**src/rtl/multi_pulse_filter.sv**
```systemverilog
// multi_pulse_filter
//   Multi-channel digital deglitcher. Each channel keeps a filtered level that
//   changes only after FILTER_LEN consecutive enabled samples disagree with it.
//   When a level changes, a one-cycle rise or fall strobe is issued. A run of
//   disagreeing samples that ends before the threshold counts as one glitch.
//   Each channel has its own saturating glitch counter.
//
// Parameters
//   CHANNELS   : number of independent channels (1..32)
//   FILTER_LEN : consecutive differing samples needed to change level (1..255)
//   CNT_W      : width of each glitch counter (1..16)
//
// Ports
//   clk        : single clock, all state updates on the rising edge
//   rst        : synchronous active-high reset, highest priority
//   en         : global sample enable; when low, all state holds and strobes stay 0
//   clr_glitch : clears every glitch counter; takes priority over an increment
//   noisy_in   : raw per-channel inputs, synchronous to clk
//   level_out  : registered filtered level per channel
//   rise_pulse : one-cycle strobe on a filtered 0->1 change
//   fall_pulse : one-cycle strobe on a filtered 1->0 change
//   glitch_cnt : packed glitch counters, channel i at [i*CNT_W +: CNT_W]
module multi_pulse_filter #(
    parameter int CHANNELS   = 4,
    parameter int FILTER_LEN = 3,
    parameter int CNT_W      = 8
) (
    input  logic                      clk,
    input  logic                      rst,
    input  logic                      en,
    input  logic                      clr_glitch,
    input  logic [CHANNELS-1:0]       noisy_in,
    output logic [CHANNELS-1:0]       level_out,
    output logic [CHANNELS-1:0]       rise_pulse,
    output logic [CHANNELS-1:0]       fall_pulse,
    output logic [CHANNELS*CNT_W-1:0] glitch_cnt
);

    localparam int RUN_W = $clog2(FILTER_LEN + 1);
    // Run count on the sample that completes the run; that sample flips the
    // level instead of incrementing, so the counter never reaches FILTER_LEN.
    localparam logic [RUN_W-1:0] RUN_LAST = RUN_W'(FILTER_LEN - 1);

    for (genvar i = 0; i < CHANNELS; i++) begin : g_ch
        logic [RUN_W-1:0] run_q;
        logic [CNT_W-1:0] glitch_q;
        logic             level_q;
        logic             rise_q;
        logic             fall_q;
        logic             differ;

        assign differ = noisy_in[i] ^ level_q;

        always_ff @(posedge clk) begin
            if (rst) begin
                run_q    <= '0;
                glitch_q <= '0;
                level_q  <= 1'b0;
                rise_q   <= 1'b0;
                fall_q   <= 1'b0;
            end else begin
                rise_q <= 1'b0;
                fall_q <= 1'b0;
                if (en) begin
                    if (differ) begin
                        if (run_q == RUN_LAST) begin
                            // Run complete: flip level and strobe in the same
                            // edge. The next sample starts a fresh run, so an
                            // immediate reversal is never a glitch.
                            run_q   <= '0;
                            level_q <= ~level_q;
                            rise_q  <= ~level_q;
                            fall_q  <= level_q;
                        end else begin
                            run_q <= run_q + 1'b1;
                        end
                    end else if (run_q != '0) begin
                        // Aborted run: input fell back to the current level.
                        run_q <= '0;
                        if (glitch_q != {CNT_W{1'b1}}) begin
                            glitch_q <= glitch_q + 1'b1;
                        end
                    end
                end
                // Placed last so a clear overrides an increment in the same cycle.
                if (clr_glitch) begin
                    glitch_q <= '0;
                end
            end
        end

        assign level_out[i]                   = level_q;
        assign rise_pulse[i]                  = rise_q;
        assign fall_pulse[i]                  = fall_q;
        assign glitch_cnt[i*CNT_W +: CNT_W]   = glitch_q;
    end

endmodule

```
**config.mk**
```make
export PLATFORM = asap7
export DESIGN_NAME = multi_pulse_filter
export DESIGN_NICKNAME = d
export VERILOG_FILES = /design/src/rtl/multi_pulse_filter.sv
export SDC_FILE = /design/constraint.sdc
export NUM_CORES = 1
export LEC_CHECK = 0
export BUFFER_PORTS_ARGS = -buffer_cell BUFx2_ASAP7_75t_R
export CAP_MARGIN = 40
export CORE_AREA = 2.5 2.5 11.5 11.7
export CORNER = TC
export CTS_BUF_LIST = BUFx8_ASAP7_75t_R
export DETAILED_ROUTE_END_ITERATION = 10
export DIE_AREA = 0 0 14 14.2
export PLACE_DENSITY_LB_ADDON = 0.3
export SLEW_MARGIN = 20
export SYNTH_ARGS = -nofsm -noshare
export SYNTH_HDL_FRONTEND = slang
export SYNTH_SLANG_ARGS = --single-unit
```
**constraint.sdc**
```tcl
# times in ps, capacitances in fF
create_clock -name clk -period 310 [get_ports clk]
set_input_delay 46.5 -clock clk [delete_from_list [all_inputs] [get_ports clk]]
set_output_delay 46.5 -clock clk [all_outputs]
set_load 10 [all_outputs]
```
# Word-level counts from Yosys, hierarchy flattened

Index checks and enable logic that the tools add are counted.

Memory bits (writable): 0
Bits in latches: 0
Memories kept: 0
Bits in registers: 52
ROM bits: 0
Word-level logic and storage cells: 90
Output and inout port bits: 44
Input port bits: 8

Add/sub/neg operators: 8
Shifts and indexed selects: 0
Order comparisons: 0
Divide/modulo/power cells: 0
Bitwise logic cells: 17
Equal/unequal tests: 8
Reductions and logical operators: 25
$mul: 0
Multiplexer cells: 12

Operators by type and width:

| cell                                                           | number |
|---|---|
| 8-bit by 1-bit adder with 8-bit output (second input constant) | 4 |
| 8-bit inequality test (second input constant)                  | 4 |
| 2-bit 2-to-1 mux                                               | 12 |
| 4-bit AND reduction                                            | 4 |
| 2-bit nonzero test                                             | 8 |
| 4-bit OR reduction                                             | 4 |
| 1-bit NOT                                                      | 13 |
| 3-bit AND reduction                                            | 4 |
| 2-bit by 1-bit adder with 2-bit output (second input constant) | 4 |
| 2-bit equality test (second input constant)                    | 4 |
| 2-bit AND reduction                                            | 4 |
| 1-bit XOR                                                      | 4 |
| 2-bit OR reduction                                             | 1 |

# Logic depth before layout (Yosys ltp)

Gate-level depths: netlist (run 1).

Depth after elaboration: 3
Depth in mapped cells: 6

# Worst setup path after synthesis (run 1)

No wires, ideal clock.

Path type: reg-to-reg
From: register g_ch[0].glitch_q[3]
To: register g_ch[0].glitch_q[6]
Cell stages (with the launch flop): 6
Arrival time: 229.4 ps
Path buffers: 1
Data required time: 289.8 ps
Period minus slack after synthesis: 249.6 ps
Path slack: 60.4 ps
Cells stage by stage: DFFHQNx1 OR5x1 BUFx3 OR5x1 NAND2x1 AND3x2

Word-level cells in the longest chain between the ends: 2

Ends and longest elaborated chain:

| element                                                                                        | line | text |
|---|---|---|
| start, declared                                                                                | 46   | `logic [CNT_W-1:0] glitch_q;` |
| start signal, assigned                                                                         | 81   | `glitch_q <= glitch_q + 1'b1;` |
| parallel branches: the longest is 2 deep, another holds 8-bit by 1-bit adder with 8-bit output | -    |  |

Parallel ways; which one is timed is not known.
A chain may end at the register's enable or synchronous reset.

# Final worst setup path (run 1)

From: register g_ch[0].glitch_q[3]
To: register g_ch[0].glitch_q[1]

Word-level cells in the longest chain between the ends: 2

Ends and longest elaborated chain:

| element                       | line | text |
|---|---|---|
| 8-bit inequality test         | 80   | `if (glitch_q != {CNT_W{1'b1}}) begin` |
| 4-bit AND reduction (no line) | -    |  |

Every way passes these cells.

==> results.yml, run 1 <==
status:
  status: "finished clean"
synth:
  netlist_top_cells_area: "DFFHQNx1 (39%), INVx1 (6.2%), OR3x1 (5.6%)"
  synth_comb_area_leader: "simple AND/OR/NAND/NOR gates"
  yosysSeqAreaShare: 0.3911
  synth_common_cells: "INVx1 (55), DFFHQNx1 (52), OR3x1 (25)"
  yosysUniqueCellTypes: 26
  syn-cell-area_um2: 38.77
  synth_nets: 321
  synth_top_area_cell: "DFFHQNx1"
  synth_ff_type: "DFFHQNx1"
  synth-seq-cells: 52
  synth_top_area_share: 0.3911
  syn_avg_cell_area_um2: 0.1239
  synth_simple_gate_area_frac: 0.3148
  synth_most_common_cell: "INVx1"
  syn_inst: 313
  synthAdderAreaFrac: 0
  synth_compound_area_frac: 0.1459
  synth-async-reset-ratio: 0
  synth_warnings: 1
  synthXorXnorAreaFrac: 0.03310
drt:
  firstDrtPassIters: 4
  wire_per_inst_um: 1.725
  wirelength_um: 714
  ant_nets: 0
  detail_route.vias_per_cell: 6.367
  vias: 2636
  drc: 0
  drt-initial-drc-count: 95
die:
  start_util: 0.4883
  die_height_um: 14.20
  dieWidth_um: 14
  ios: 52
  die_area_um2: 198.8
  num_rows: 33
  core_area_um2: 79.39
final_layout:
  drive_above_1_share: 0.3276
  regArea_um2: 15.16
  fin_cells: 414
  postLayoutCoreUtil: 0.5495
  diodes: 0
  syn2layout_area_growth_pct: 12.52
  fillers: 472
  design_area_um2: 43.62
  nNetsFinal: 355
  multi_input_area_um2: 19.14
sta:
  setup_ws_ps: 51.97
  hold_slack_ps: 40.72
  max_clock_freq_mhz: 3876
  max_slew_margin: 0.5840
  setup_viol_count_final: 0
  min_period_over_period: 0.8324
  fin_setup_tns_ps: 0
  hold_viol_final: 0
  rsz0062_at_grt: "false"
  fin_crit_ps: 258.0
  worst_pin_slew_ps: 133.1
  slew_viol_final: 0
  fin_skew_ps: 3.349
clock_tree:
  cts.clk_slew.worst_paths_ps: 19
  cts_htree_levels: 2
  cts_resized: 0
  cts_tree: "built"
  numCtsBuffers: 5
  worstSkewPairLatency_ps: 50
  cts-root-buf: "BUFx8"
  postCtsSetupRepairBufs: 0
  hold_buffers: 0
  clock_sinks: 52
  cts_max_path_buffers: 2
placement:
  dp_slack_ps: 52.21
  dp.cells: 406
  gp_congestion: 0.5112
  hpwl_um: 559.4
  port_buffers: 51
  placed_cell_area_um2: 42.53
critical_path:
  start_kind: "flip-flop"
  regToRegEndpoint: "g_ch[0].glitch_q[1]"
  r2r_slack_ps: 52
  critPathKind: "flip-flop to flip-flop"
  reg2regPathDepth: 4
  crit_start: "g_ch[0].glitch_q[3]"
  cp_slowest_stage_delay_ps: 72
  crit_chain: "OR5x1 -> OR3x1 -> AND5x1 -> AO21x2"
  r2r_start: "g_ch[0].glitch_q[3]"
  cp_top_family: "simple AND/OR/NAND/NOR gates"
  path_max_fanout: 6
  cpMaxStageDelayCell: "OR5x1"
  arrival_ps: 303
  crit_buf_inv: 0
  end_kind: "flip-flop"
  required_ps: 355
global_routing:
  grt_overflow: 0
  grt_pass1_vias: 2483
  grt_max_degree: 21
  grt_pass1_wl_um: 1159
  grt_use_total: 0.04434
worst_hold_path:
  min_to: "g_ch[2].glitch_q[7]"
  hp-start: "clr_glitch"
  hp-class: "input port to flip-flop"
  min_path_cells: 3
pwr:
  power-per-cell-area_mw_per_mm2: 8023
  p_leak_nw: 39.56
  total_power_mw: 0.3500
  peakVddDrop_uv: 3266
flow_run:
  cap_violations: 0
[where the power goes]
| part | internal (mW) | switching [mW] |
|---|---|---|
| Sequential | 0.200 | 0.00219 |
| Combinational | 0.00863 | 0.0136 |
| Clock | 0.0590 | 0.0664 |
| Total | 0.268 | 0.0822 |
[routing by layer]
| layer | routed length [um] | vias to the layer above | share of wire | GRT usage |
|---|---|---|---|---|
| M1 | - | 1101 | - | - |
| M2 | 262 | 1365 | 0.37 | 0.08778 |
| M3 | 342 | 133 | 0.48 | 0.08846 |
| M4 | 80 | 37 | 0.11 | 0.02684 |
| M5 | 29 | 0 | 0.041 | 0.01315 |
| M6 | 0 | 0 | 0 | 0 |
| M7 | 0 | - | 0 | 0 |
[kinds of logic (layout without fill, tap and decap cells)]
| kind of cell | after synthesis | in the layout |
|---|---|---|
| AO/OA/AOI/OAI | 43 | 43 |
| flip-flops | 52 | 52 |
| buffers and inverters | 81 | 116 |
| XOR/XNOR | 8 | 8 |
| AND/OR/NAND/NOR | 129 | 129 |
[layout make-up]
| type | count | area share |
|---|---|---|
| Timing Repair Buffer | 53 | 0.08924 |
| Clock buffer | 5 | 0.02005 |
| Tap cell | 66 | 0.04412 |
| Sequential cell | 52 | 0.3476 |
| Clock inverter | 3 | 0.005013 |
| Multi-Input combinational cell | 180 | 0.4388 |
| Inverter | 55 | 0.05515 |
[flip-flops by register name (all words and copies together) (netlist names)]
signal	cells
g_ch.rise_q	4
g_ch.run_q	8
g_ch.level_q	4
g_ch.glitch_q	32
g_ch.fall_q	4
[worst register-to-register path, stage by stage, from the launching register on]
cell and delay, ps:
DFFHQNx1 67, OR5x1 72, OR3x1 54, AND5x1 37
AO21x2 25
[how the worst max path moves through the flow]
stage,endpoint,slack (ps),cells after the start
finish,g_ch[0].glitch_q[1],52,4
global route,g_ch[0].glitch_q[1],47,4
CTS,g_ch[0].glitch_q[1],54,4
detailed placement,g_ch[0].glitch_q[6],52,4
global placement,g_ch[0].glitch_q[6],55,4
floorplan,g_ch[0].glitch_q[6],60,5
[layout by cell type, fill, tap and decap left out, types with 11 or more instances in the layout]
cell type and n:
AND2x2 12, AND3x1 23, AND4x1 11, BUFx2 51
DFFHQNx1 52, INVx1 55, NOR2x1 21, OA21x2 11
OR3x1 25, OR4x1 12
Power figures use the tool's default switching activity.
==> inputs of run 2 (changes only) <==
clock period = 225 ps   (was 310 ps; I/O delays follow)
==> results.yml, run 2 (synthesis gave the netlist of run 1 again) <==
placement:
  dp_slack_ps: -5.641
  port_buffers: 51
  gp_congestion: 0.5220
  hpwl_um: 604
drt:
  wl_m2_um: 271
  drt-initial-drc-count: 34
  drc: 0
  m3_length_um: 377
  m4_length_um: 84
  wirelength_um: 760
  detail_route.vias_per_cell: 6.087
  ant_nets: 0
  wire_per_inst_um: 1.652
  firstDrtPassIters: 3
  vias: 2800
clock_tree:
  cts_max_path_buffers: 2
  cts_tree: "built"
  numCtsBuffers: 5
  cts_htree_levels: 2
  clock_sinks: 52
  cts-root-buf: "BUFx8"
  worstSkewPairLatency_ps: 49
  cts.clk_slew.worst_paths_ps: 18
final_layout:
  drive_above_1_share: 0.4137
  nNetsFinal: 403
  layout_commonest_cell: "INVx1"
  postLayoutCoreUtil: 0.6029
  largest_reg_flops: 32
  layout_common_cells: "INVx1 (55), DFFHQNx1 (52), BUFx3 (52), BUFx2 (47)"
  diodes: 0
  largest-register: "g_ch.glitch_q"
  reg.largest.list: "g_ch.glitch_q (32), g_ch.run_q (8)"
  syn2layout_area_growth_pct: 23.47
pwr:
  peakVddDrop_uv: 3187
  total_power_mw: 0.4785
  p_int_mw: 0.3714
  power-per-cell-area_mw_per_mm2: 9998
  p_leak_nw: 49.30
  power.switching_mw: 0.1071
  pwr-share-comb: 0.081
  p_seq_frac: 0.580
  pwr-share-clk: 0.339
  switching_share: 0.2239
global_routing:
  grt_overflow: 0
  grt_pass1_wl_um: 1214
  grt_use_total: 0.04685
  grt_pass1_vias: 2628
  grt_max_degree: 21
sta:
  hold_viol_final: 0
  min_period_over_period: 1.001
  max_slew_margin: 0.7119
  setup_viol_count_final: 2
  slew_viol_final: 0
  fin_crit_ps: 225.3
  setup_ws_ps: -0.3342
  max_clock_freq_mhz: 4438
  rsz0062_at_grt: "true"
  fin_skew_ps: 2.704
  worst_pin_slew_ps: 92.18
critical_path:
  crit_buf_inv: 0
  critPathKind: "flip-flop to flip-flop"
  r2r_slack_ps: -0.3
  path_max_fanout: 4
  arrival_ps: 270
  required_ps: 270
  cp_slowest_stage_delay_ps: 58
  path_depth: 4
  reg2regPathDepth: 4
  end_kind: "flip-flop"
  start_kind: "flip-flop"
  cp_top_family: "simple AND/OR/NAND/NOR gates"
  crit_chain: "XNOR2x2 -> OR3x2 -> OR3x1 -> OA211x2"
  cpMaxStageDelayCell: "DFFHQNx1"
status:
  violations: "setup timing"
  status: "complete, but fails checks"
flow_run:
  cap_violations: 0
die:
  start_util: 0.4883
  num_rows: 33
  die_area_um2: 198.8
  dieWidth_um: 14
  ios: 52
  die_height_um: 14.20
  core_area_um2: 79.39
worst_hold_path:
  min_path_cells: 3
  hp-class: "input port to flip-flop"
==> run 2: final cells by class <==
| class | instances | area, um^2 |
|---|---|---|
| fillers | 425 | 31.52 |
| multi-input cells | 180 | 19.19 |
| flip-flops and latches | 52 | 15.16 |
| repair buffers | 101 | 8.238 |
| inverters | 55 | 2.406 |
| well taps | 66 | 1.925 |
| clock buffers | 5 | 0.8748 |
| clock inverters | 1 | 0.07290 |
==> run 2: timing repair <==
action,4_1_cts,5_1_grt
setup endpoints to repair,7,15
hold buffers,0,0
gates resized for setup,5,3
pin swaps,1,13
setup buffers,1,6
==> run 2: power groups by stage <==
stage	Sequential, mW	Combinational (mW)	Clock, mW
floorplan	0.289	0.0265	0
global placement	0.288	0.0370	0
detailed placement	0.288	0.0372	0
CTS	0.278	0.0379	0.163
global route	0.277	0.0407	0.171
finish	0.278	0.0387	0.162
==> run 2: final timing paths <==
| path | startpoint | endpoint |
|---|---|---|
| worst max-delay path | g_ch[2].level_q | g_ch[2].glitch_q[4] |
| worst min-delay path | clr_glitch | g_ch[3].glitch_q[7] |
| worst max register to register | g_ch[2].level_q | g_ch[2].glitch_q[4] |
| worst min register to register | g_ch[3].glitch_q[7] | g_ch[3].glitch_q[7] |
==> run 2: tightest hold or removal path, stage by stage <==
cell,delay (ps)
BUFx2,14
OR2x2,31
AOI21x1,13
==> run 2: routing by layer <==
metal	vias to the layer above	track usage	part of all wire
M1	1195	-	-
M2	1455	0.09072	0.36
M3	119	0.09551	0.50
M4	31	0.02843	0.11
M5	0	0.01335	0.036
M6	0	0	0
M7	-	0	0
==> run 2: per-stage QoR <==
stage / hold WS (ps) / area (um^2) / TNS [ps] / cells
2_1_floorplan: 55.21 / 38.78 / -117.2 / 313
3_3_place_gp: 57.58 / 46.12 / -12.67 / 447
3_5_place_dp: 57.88 / 46.12 / -21.41 / 447
4_1_cts: 30.77 / 47.28 / -4.569 / 454
5_1_grt: 32.91 / 47.87 / -24.34 / 460
6_report: 32.13 / 47.87 / -0.6368 / 460
==> inputs of run 3 (changes only) <==
ABC_CLOCK_PERIOD_IN_PS = 225   (was default)
CORE_AREA = 2.5 2.5 11.2 11.4   (was 2.5 2.5 11.5 11.7)
DIE_AREA = 0 0 13.7 13.9   (was 0 0 14 14.2)
==> results.yml, run 3 (synthesis gave the netlist of run 1 again) <==
sta:
  fin_setup_tns_ps: -0.4982
  hold_slack_ps: 28.34
  setup_ws_ps: -0.4982
  fin_skew_ps: 2.645
  max_slew_margin: 0.6024
  rsz0062_at_grt: "true"
  worst_pin_slew_ps: 127.2
  min_period_over_period: 1.002
  setup_viol_count_final: 1
  hold_viol_final: 0
  slew_viol_final: 0
  max_clock_freq_mhz: 4435
  fin_crit_ps: 225.5
die:
  dieWidth_um: 13.70
  num_rows: 32
  die_area_um2: 190.4
  start_util: 0.5193
  ios: 52
  core_area_um2: 74.65
  die_height_um: 13.90
clock_tree:
  clock_sinks: 52
  numCtsBuffers: 5
  worstSkewPairLatency_ps: 50
  cts-root-buf: "BUFx8"
  cts_tree: "built"
  cts_max_path_buffers: 2
  cts_htree_levels: 2
  cts.clk_slew.worst_paths_ps: 19
drt:
  vias: 2758
  drc: 0
  detail_route.vias_per_cell: 6.048
  firstDrtPassIters: 2
  wl_m2_um: 260
  m3_length_um: 383
  ant_nets: 0
  m4_length_um: 65
  drt-initial-drc-count: 46
  highest_layer: "M5"
  wirelength_um: 739
  wire_per_inst_um: 1.621
final_layout:
  layout_common_cells: "INVx1 (56), DFFHQNx1 (51), BUFx3 (49), BUFx2 (46)"
  reg.largest.list: "g_ch.glitch_q (32), g_ch.run_q (8)"
  nNetsFinal: 399
  drive_above_1_share: 0.4133
  largest-register: "g_ch.glitch_q"
  largest_reg_flops: 32
  diodes: 0
  syn2layout_area_growth_pct: 23.17
  layout_commonest_cell: "INVx1"
pwr:
  p_leak_nw: 49.07
  peakVddDrop_uv: 3562
  power-per-cell-area_mw_per_mm2: 10140
critical_path:
  start_kind: "flip-flop"
  reg2regPathDepth: 5
  end_kind: "flip-flop"
  critPathKind: "flip-flop to flip-flop"
  required_ps: 271
  arrival_ps: 271
  path_max_fanout: 5
worst_hold_path:
  hp-class: "input port to flip-flop"
  min_path_cells: 3
status:
  violations: "setup timing"
  status: "complete, but fails checks"
placement:
  port_buffers: 51
  gp_congestion: 0.5454
  hpwl_um: 597.3
global_routing:
  grt_pass1_vias: 2672
  grt_use_total: 0.04714
  grt_max_degree: 28
  grt_overflow: 0
  grt_pass1_wl_um: 1199
flow_run:
  cap_violations: 0
[run 3: changes by cell type in the layout (fill, tap and decap cells not counted), sizes merged]
cell | before | now
BUF | 106 | 102
INV | 56 | 58
[run 3: stage by stage]
step / instances / power (mW) / cell area (um^2) / utilization / setup WS, ps
final: 456 / 0.4840 / 47.75 / 0.6396 / -0.4982
after global routing: 456 / 0.4970 / 47.75 / 0.6396 / -5.310
after CTS: 453 / 0.4872 / 47.25 / 0.6330 / -2.847
after detailed placement: 443 / 0.3246 / 45.94 / 0.6154 / -6.401
after global placement: 443 / 0.3242 / 45.94 / 0.6154 / -5.892
after floorplan: 313 / 0.3155 / 38.78 / - / -18.15
[run 3: final cells by class]
class | count | area, um^2
Fill cell | 422 | 26.90
Clock buffer | 5 | 0.8748
Inverter | 55 | 2.406
Timing Repair Buffer | 97 | 7.932
Tap cell | 64 | 1.866
Clock inverter | 3 | 0.1750
Sequential cell | 52 | 15.18
Multi-Input combinational cell | 180 | 19.32
[run 3: power by group]
group | internal (mW) | leakage (nW) | switching (mW)
clock network | 0.0799 | 1.35 | 0.0897
registers | 0.276 | 11.4 | 0.00116
logic | 0.0159 | 36.3 | 0.0214
[run 3: worst paths after layout]
kind / from / to / slack (ps)
worst max-delay path: g_ch[2].level_q / g_ch[2].glitch_q[1] / -0.5
worst min-delay path: clr_glitch / g_ch[3].glitch_q[7] / 28
worst max register to register: g_ch[2].level_q / g_ch[2].glitch_q[1] / -0.5
worst min register to register: g_ch[3].glitch_q[7] / g_ch[3].glitch_q[7] / 59
[run 3: critical path: stages (launching register included)]
cell,delay (ps)
DFFHQNx1,59
XNOR2x2,46
OR3x2,40
BUFx6f,21
OR3x1,32
AO21x1,24
[run 3: timing repair]
item                                    4_1_cts  5_1_grt
gates resized for setup                       2        8
pin swaps                                     4        9
setup buffers                                 2        3
endpoints found under the setup margin        7       22
hold buffers                                  0        0
[run 3: layer usage]
metal,GRT usage,vias to the layer above
M1,-,1188
M2,0.08351,1417
M3,0.1045,116
M4,0.02481,37
M5,0.01492,0
M6,0,0
M7,0,-
